<file path="config.mk">
export PLATFORM = ihp-sg13g2
export DESIGN_NAME = ldpc_enc_sched
export DESIGN_NICKNAME = d
export VERILOG_FILES = /design/src/rtl/ldpc_enc_sched.sv
export SDC_FILE = /design/constraint.sdc
export NUM_CORES = 1
export LEC_CHECK = 0
export BUFFER_PORTS_ARGS = -buffer_cell sg13g2_buf_2
export CORE_MARGIN = 20
export CORE_UTILIZATION = 35
export DETAILED_ROUTE_END_ITERATION = 8
export PLACE_DENSITY_LB_ADDON = 0.05
export SKIP_CTS_REPAIR_TIMING = 1
export SYNTH_ARGS = -nofsm -noshare
export SYNTH_HDL_FRONTEND = slang
export SYNTH_SLANG_ARGS = --single-unit
</file>
<file path="constraint.sdc">
create_clock -name clk -period 1.3 [get_ports clk]
set_input_delay 0 -clock clk [delete_from_list [all_inputs] [get_ports clk]]
set_output_delay 0 -clock clk [all_outputs]
set_load 0.01 [all_outputs]
</file>
<file path="src/rtl/ldpc_enc_sched.sv">
// QC-LDPC encoder sequencer: walks the generator table row by row, takes one message
// block per row and issues each row's circulant shifts to the rotate/XOR accumulator.
module ldpc_enc_sched #(
    parameter int unsigned ROWS   = 16,
    parameter int unsigned SHIFTS = 3,
    parameter int unsigned SW     = 9,
    parameter int unsigned CIRC   = 511,
    localparam int unsigned RW    = (ROWS > 1) ? $clog2(ROWS) : 1,
    localparam int unsigned IW    = (SHIFTS > 1) ? $clog2(SHIFTS) : 1,
    localparam int unsigned GW    = SHIFTS * SW
) (
    input  logic          clk,
    input  logic          rst_n,
    input  logic          start,
    input  logic          abort,
    input  logic [GW-1:0] g_row,
    output logic [RW-1:0] row_sel,
    input  logic          msg_valid,
    output logic          msg_ready,
    output logic [SW-1:0] shift_val,
    output logic [IW-1:0] shift_idx,
    output logic          acc_en,
    output logic          acc_clr,
    output logic          busy,
    output logic          done,
    output logic          err
);

    localparam logic [RW-1:0] RowLast = RW'(ROWS - 1);
    localparam logic [IW-1:0] IdxLast = IW'(SHIFTS - 1);

    typedef enum logic [2:0] {
        StIdle,
        StLoad,
        StWaitMsg,
        StIssue,
        StDone
    } state_e;

    state_e        state_q, state_d;
    logic [RW-1:0] row_q, row_d;
    logic [GW-1:0] word_q, word_d;
    logic          err_q, err_d;
    logic          msg_ready_q, msg_ready_d;
    logic [SW-1:0] shift_val_q, shift_val_d;
    logic [IW-1:0] shift_idx_q, shift_idx_d;
    logic          acc_en_q, acc_en_d;
    logic          acc_clr_q, acc_clr_d;
    logic          busy_q, busy_d;
    logic          done_q, done_d;

    // Row word with out-of-range shifts forced to 0; field 0 sits in the top bits.
    logic [GW-1:0] g_clean;
    logic          g_bad;

    always_comb begin
        g_clean = '0;
        g_bad   = 1'b0;
        for (int i = 0; i < int'(SHIFTS); i++) begin
            if (32'(g_row[(int'(SHIFTS) - 1 - i) * int'(SW) +: SW]) < CIRC) begin
                g_clean[(int'(SHIFTS) - 1 - i) * int'(SW) +: SW] =
                    g_row[(int'(SHIFTS) - 1 - i) * int'(SW) +: SW];
            end else begin
                g_bad = 1'b1;
            end
        end
    end

    function automatic logic [SW-1:0] field_of(input logic [GW-1:0] w, input logic [IW-1:0] k);
        logic [SW-1:0] f;
        f = '0;
        for (int i = 0; i < int'(SHIFTS); i++) begin
            if (k == IW'(i)) begin
                f = w[(int'(SHIFTS) - 1 - i) * int'(SW) +: SW];
            end
        end
        return f;
    endfunction

    // Outputs are computed for the next cycle and registered alongside the state.
    always_comb begin
        state_d     = state_q;
        row_d       = row_q;
        word_d      = word_q;
        err_d       = err_q;
        msg_ready_d = 1'b0;
        shift_val_d = '0;
        shift_idx_d = '0;
        acc_en_d    = 1'b0;
        acc_clr_d   = 1'b0;
        busy_d      = 1'b0;
        done_d      = 1'b0;

        unique case (state_q)
            StIdle: begin
                if (start && !abort) begin
                    state_d   = StLoad;
                    row_d     = '0;
                    err_d     = 1'b0;
                    acc_clr_d = 1'b1;
                    busy_d    = 1'b1;
                end
            end
            StLoad: begin
                state_d     = StWaitMsg;
                msg_ready_d = 1'b1;
                busy_d      = 1'b1;
            end
            StWaitMsg: begin
                busy_d = 1'b1;
                if (msg_valid && msg_ready_q) begin
                    state_d     = StIssue;
                    word_d      = g_clean;
                    err_d       = err_q | g_bad;
                    acc_en_d    = 1'b1;
                    shift_idx_d = '0;
                    shift_val_d = field_of(g_clean, '0);
                end else begin
                    msg_ready_d = 1'b1;
                end
            end
            StIssue: begin
                if (shift_idx_q == IdxLast) begin
                    if (row_q == RowLast) begin
                        state_d = StDone;
                        done_d  = 1'b1;
                    end else begin
                        state_d = StLoad;
                        row_d   = row_q + 1'b1;
                        busy_d  = 1'b1;
                    end
                end else begin
                    busy_d      = 1'b1;
                    acc_en_d    = 1'b1;
                    shift_idx_d = shift_idx_q + 1'b1;
                    shift_val_d = field_of(word_q, shift_idx_q + 1'b1);
                end
            end
            StDone: begin
                state_d = StIdle;
            end
            default: begin
                state_d = StIdle;
            end
        endcase

        // Abort beats any handshake or issue step: nothing from this cycle is committed.
        if (abort && (state_q != StIdle)) begin
            state_d     = StIdle;
            row_d       = row_q;
            word_d      = word_q;
            err_d       = err_q;
            msg_ready_d = 1'b0;
            shift_val_d = '0;
            shift_idx_d = '0;
            acc_en_d    = 1'b0;
            acc_clr_d   = 1'b0;
            busy_d      = 1'b0;
            done_d      = 1'b0;
        end
    end

    always_ff @(posedge clk) begin
        if (!rst_n) begin
            state_q     <= StIdle;
            row_q       <= '0;
            word_q      <= '0;
            err_q       <= 1'b0;
            msg_ready_q <= 1'b0;
            shift_val_q <= '0;
            shift_idx_q <= '0;
            acc_en_q    <= 1'b0;
            acc_clr_q   <= 1'b0;
            busy_q      <= 1'b0;
            done_q      <= 1'b0;
        end else begin
            state_q     <= state_d;
            row_q       <= row_d;
            word_q      <= word_d;
            err_q       <= err_d;
            msg_ready_q <= msg_ready_d;
            shift_val_q <= shift_val_d;
            shift_idx_q <= shift_idx_d;
            acc_en_q    <= acc_en_d;
            acc_clr_q   <= acc_clr_d;
            busy_q      <= busy_d;
            done_q      <= done_d;
        end
    end

    assign row_sel   = row_q;
    assign msg_ready = msg_ready_q;
    assign shift_val = shift_val_q;
    assign shift_idx = shift_idx_q;
    assign acc_en    = acc_en_q;
    assign acc_clr   = acc_clr_q;
    assign busy      = busy_q;
    assign done      = done_q;
    assign err       = err_q;

    row_in_range: assert property (@(posedge clk) row_q <= RowLast);
    no_ready_while_issuing: assert property (@(posedge clk) !(acc_en_q && msg_ready_q));

endmodule

</file>
* Word-level counts from Yosys, hierarchy flattened
Index checks and enable logic that the tools add are counted.
Cells by class: add/subtract/negate cells 2, $lt $le $gt $ge 3, equal/unequal tests 11, mux-type cells 34, bitwise gates (word level) 6, reduce and logical (&&, ||, !) cells 18
Operators by type and width (number):
- 9-bit two-way mux | 8
- 9-bit < comparator (second input constant) | 3
- 9-bit one-hot mux with 2 select lines | 1
- 1-bit two-way mux | 12
- 3-bit two-way mux | 4
- 4-bit two-way mux | 3
- 3-bit one-hot mux with 4 select lines | 1
- 2-bit inequality test (second input constant) | 4
- 4-bit one-hot mux with 2 select lines | 1
- 4-bit OR reduction | 2
- 3-bit by 2-bit equality test with 1-bit output (second input constant) | 2
- 1-bit one-hot mux with 2 select lines | 3
- 3-bit AND reduction | 2
- 1-bit inverter | 5
- 5-bit AND reduction | 1
- 4-bit by 1-bit adder with 4-bit output (second input constant) | 1
- 2-bit equality test (second input constant) | 2
- 4-bit equality test (second input constant) | 1
- 4-bit AND reduction | 1
- 2-bit nonzero test | 2
- 2-bit OR reduction | 2
- 3-bit by 1-bit equality test with 1-bit output (second input constant) | 1
- 1-bit logical AND | 3
- 3-bit logical NOT | 1
- other kinds (8) | 8
Word-level totals: register bits 51, input port bits 32, output and inout bits 21, logic and storage cells 85

* Depth between registers and ports, before layout
word-level depth 7, mapped depth 6

* Worst setup path before layout
No wires, ideal clock.
kind flip-flop to flip-flop, from register state_q[1], to register row_q[1], in the netlist row_sel[1], arrival 0.835 ns, required time 1.165 ns, path slack 0.329 ns, cell stages (with the launch flop) 7, path buffers 2, clock period less this slack 0.971 ns, path through dfrbpq_1 > buf_8 > nand3b_1 > buf_4 > nand2b_1 > a221oi_1 > a221oi_1
On the way: word-level cells in the longest chain between the ends 4, elaborated cells between the ends (all ways) 11, those cells by class 4 x eq/ne; 1 x mux; 1 x bitwise; 5 x reduce/logical
Ends and longest elaborated chain:
- start, declared | line 40 | state_e state_q, state_d;
- start signal, assigned | line 165 | state_q <= StIdle;
- start signal, assigned | line 177 | state_q <= state_d;
- parallel branches: the longest is 4 deep, another holds 5-bit AND reduction
- end signal, assigned | line 178 | row_q <= row_d;
- end, declared | line 41 | logic [RW-1:0] row_q, row_d;
Parallel ways; which one is timed is not known. A chain may end at the register's enable or synchronous reset.

* Worst setup path in the final report
from register msg_ready_q, in the netlist msg_ready, to register word_q[8]
On the way: word-level cells in the longest chain between the ends 2
Ends and longest elaborated chain:
- start, declared | line 44 | logic msg_ready_q, msg_ready_d;
- start signal, assigned | line 181 | msg_ready_q <= msg_ready_d;
- 1-bit logical AND | line 111 | if (msg_valid && msg_ready_q) begin
- 3-bit AND reduction (no line)
- end signal, assigned | line 179 | word_q <= word_d;
- end, declared | line 42 | logic [GW-1:0] word_q, word_d;
No other way between the ends.

==> reports/qor.yml <==
status:
  status: "complete, no violations"
finish:
  finalNetCount: 469
  seq_area_um2: 2500
  area_growth_pct: 31.2
  antennaDiodeCount: 0
  final_cell_area_um2: 6150
  drive_gt1_share_pct: 15.9
  fill_cells: 761
  multi_input_area_um2: 1780
floorplanning:
  die_area_um2: 24300
  fp.dieW_um: 156
  rows: 29
  core_area_um2: 12600
  taps: 0
  start_util_pct: 37.1
  die_h_um: 156
  ios: 53
setup_path:
  worstPathMaxFanout: 8
  r2r_start: "msg_ready"
  critPathArrivalTime_ns: 1.28
  crit_path_max_incr_delay_ns: 0.23
  ff2ff_setup_slack_ns: 0.12
  setup.worst_path.end_class: "register"
  crit_type: "reg -> reg"
  path_cells: "nand3b_1 -> nor3_2 -> buf_2 -> nand3b_1 -> buf_1 -> o21ai_1"
  crit_required_ns: 1.40
  start_kind: "register"
  crit_path_top_delay_cell: "dfrbpq_1"
  cpMostUsedCell: "nand3b_1"
  rr_worst_depth: 6
  r2r_end: "word_q[8]"
clock_tree:
  htree_levels: 3
  cts_buffers: 9
  clk_root_buffer_cell: "buf_4"
  clk_latency_ns: 0.23
  cts_buffer_depth: 2
  cts_tree: "done"
  path_clk_slew_ns: 0.05
  clkSinkCount: 51
route:
  drt-total-wl_um: 9750
  via_per_inst: 5.18
  num_vias: 2279
  ant_nets: 0
  post_drt_wl_per_cell_um: 22.2
  drt_first_iter_violations: 121
  drc: 0
  first_pass_iters: 4
power_and_ir_drop:
  p_int_uw: 2480
  ir_drop_uv: 8480
  p_leak_uw: 0.431
  p_sw_uw: 434
  p_per_area_nw_per_um2: 473
  p_comb_share_pct: 6.0
  p_sw_share_pct: 14.9
  p_clk_share_pct: 21.1
  sequentialPowerShare_pct: 72.9
synth:
  seq_area_frac_synth_pct: 53.3
  syn_area_um2: 4690
  synthFlopType: "dfrbpq_1"
  yosysUniqueCellTypes: 25
  synthTopCellsByCount: "dfrbpq_1 (51), nand3_1 (39), inv_1 (36)"
  yosys.area.top_type: "dfrbpq_1"
  syn_avg_cell_area_um2: 16.5
  synth_cells: 285
  synth_seq_cells: 51
  synth_top_area_share_pct: 53.3
  yosys-top-cells-area: "dfrbpq_1 (53%), nand3_1 (7.5%), o21ai_1 (6.2%), inv_1 (4.2%), mux2_1 (3.5%)"
  ys_warn_count: 1
  synth_most_common_cell: "dfrbpq_1"
hold_path:
  min_to: "busy"
  hold_class: "in -> reg"
  min-delay-start: "start"
  whs_path_depth: 3
global_route:
  track_usage_pct: 5.48
  grt_overflow: 0
  grt_first_pass_wirelength_um: 14800
  antenna_found_initial: 0
  grt_pass1_vias: 2300
  grt_max_degree: 9
timing:
  finClkSkew_ns: 0.00623
  max_freq_mhz: 845
  whs_ns: 0.00823
  slew_headroom_pct: 89.2
  fin_ws_ns: 0.116
  final_max_slew_viol_count: 0
  min_period_ns: 1.18
  grt_setup_unrepaired: "false"
  hold_viol_final: 0
  tns_ns: 0
  finalSetupViolCount: 0
  post-route-period-util_pct: 91.1
  drv_fanout: 0
  tightestPinTransition_ns: 0.270
flow_run:
  cap_violations: 0
placed_design:
  gp_congestion: 0.503
  post_dp_cell_area_um2: 5520
  port_buffers: 52
  dp.final_hpwl_um: 7670
  pre_cts_ws_ns: 0.111
power groups by stage:
stage	Clock [µW]	Combinational [µW]	Sequential (µW)
after floorplan	0	55.1	2150
after global placement	0	121	2150
after detailed placement	0	120	2150
after CTS	643	120	2120
after global routing	704	193	2120
final	614	174	2120
kinds of logic (layout without fill, tap and decap cells):
family | Yosys count | in the layout | share of synthesized area, %
compound gates | 60 | 60 | 12.2
flops | 51 | 51 | 53.3
mux | 9 | 9 | 3.48
simple gates | 111 | 111 | 22.2
other cells | 1 | 51 | 0.155
buf+inv | 53 | 158 | 8.70
worst max path at each step:
stage          startpoint           end  slack (ns)  depth (start not counted)
2_1_floorplan  state_q[1]    row_sel[1]        0.33                          6
3_3_place_gp   state_q[2]  shift_val[4]        0.14                          5
3_5_place_dp   state_q[2]    word_q[21]        0.11                          5
4_1_cts        state_q[2]    word_q[21]        0.09                          5
5_1_grt         msg_ready     word_q[8]        0.02                          6
6_report        msg_ready     word_q[8]        0.12                          6
through the flow:
step	util, %	instances	power (µW)
final	48.7	440	2910
after global routing	48.7	440	3020
after CTS	45.0	410	2880
after detailed placement	43.7	396	2270
after global placement	43.7	396	2270
after floorplan	-	335	2210
cells in the final DEF (no fill, tap or decap), drive strengths merged, types with 10 or more instances in the layout:
master       netlist  routed
a21oi             16      16
a22oi             10      10
buf               17      89
dfrbpq            51      51
dlygate4sd3        0      28
inv               36      41
nand2b            15      15
nand3             39      39
nor2              15      15
nor3              14      14
o21ai             32      32
tiehi              1      51
sequential cells by signal (all words and copies together) (netlist names), 2 cells and up:
register / flops
word_q: 27
shift_val: 9
row_sel: 4
state_q: 3
shift_idx: 2
worst max-delay path: cells and delay by family (launching register included):
kind | cells | cell delay [ns]
flops | 1 | 0.23
buf+inv | 2 | 0.28
compound gates | 1 | 0.10
simple gates | 3 | 0.43
per-layer routing:
layer   vias to the layer above  part of all wire, %  GRT usage, %  routed length [µm]
Metal1                     1277                    -             -                   -
Metal2                      983                   51          12.5                4930
Metal3                       19                   49          9.68                4740
Metal4                        0                 0.77             0                  75
Metal5                        -                    0             0                   0
layout make-up:
class | instances | area share, %
multi-input combinational | 180 | 28.9
sequential | 51 | 40.6
tie | 51 | 6.01
timing repair buffer | 108 | 18.8
clock buffer | 9 | 2.12
inverter | 36 | 3.18
clock inverter | 5 | 0.442
Power figures use the tool's default switching activity.
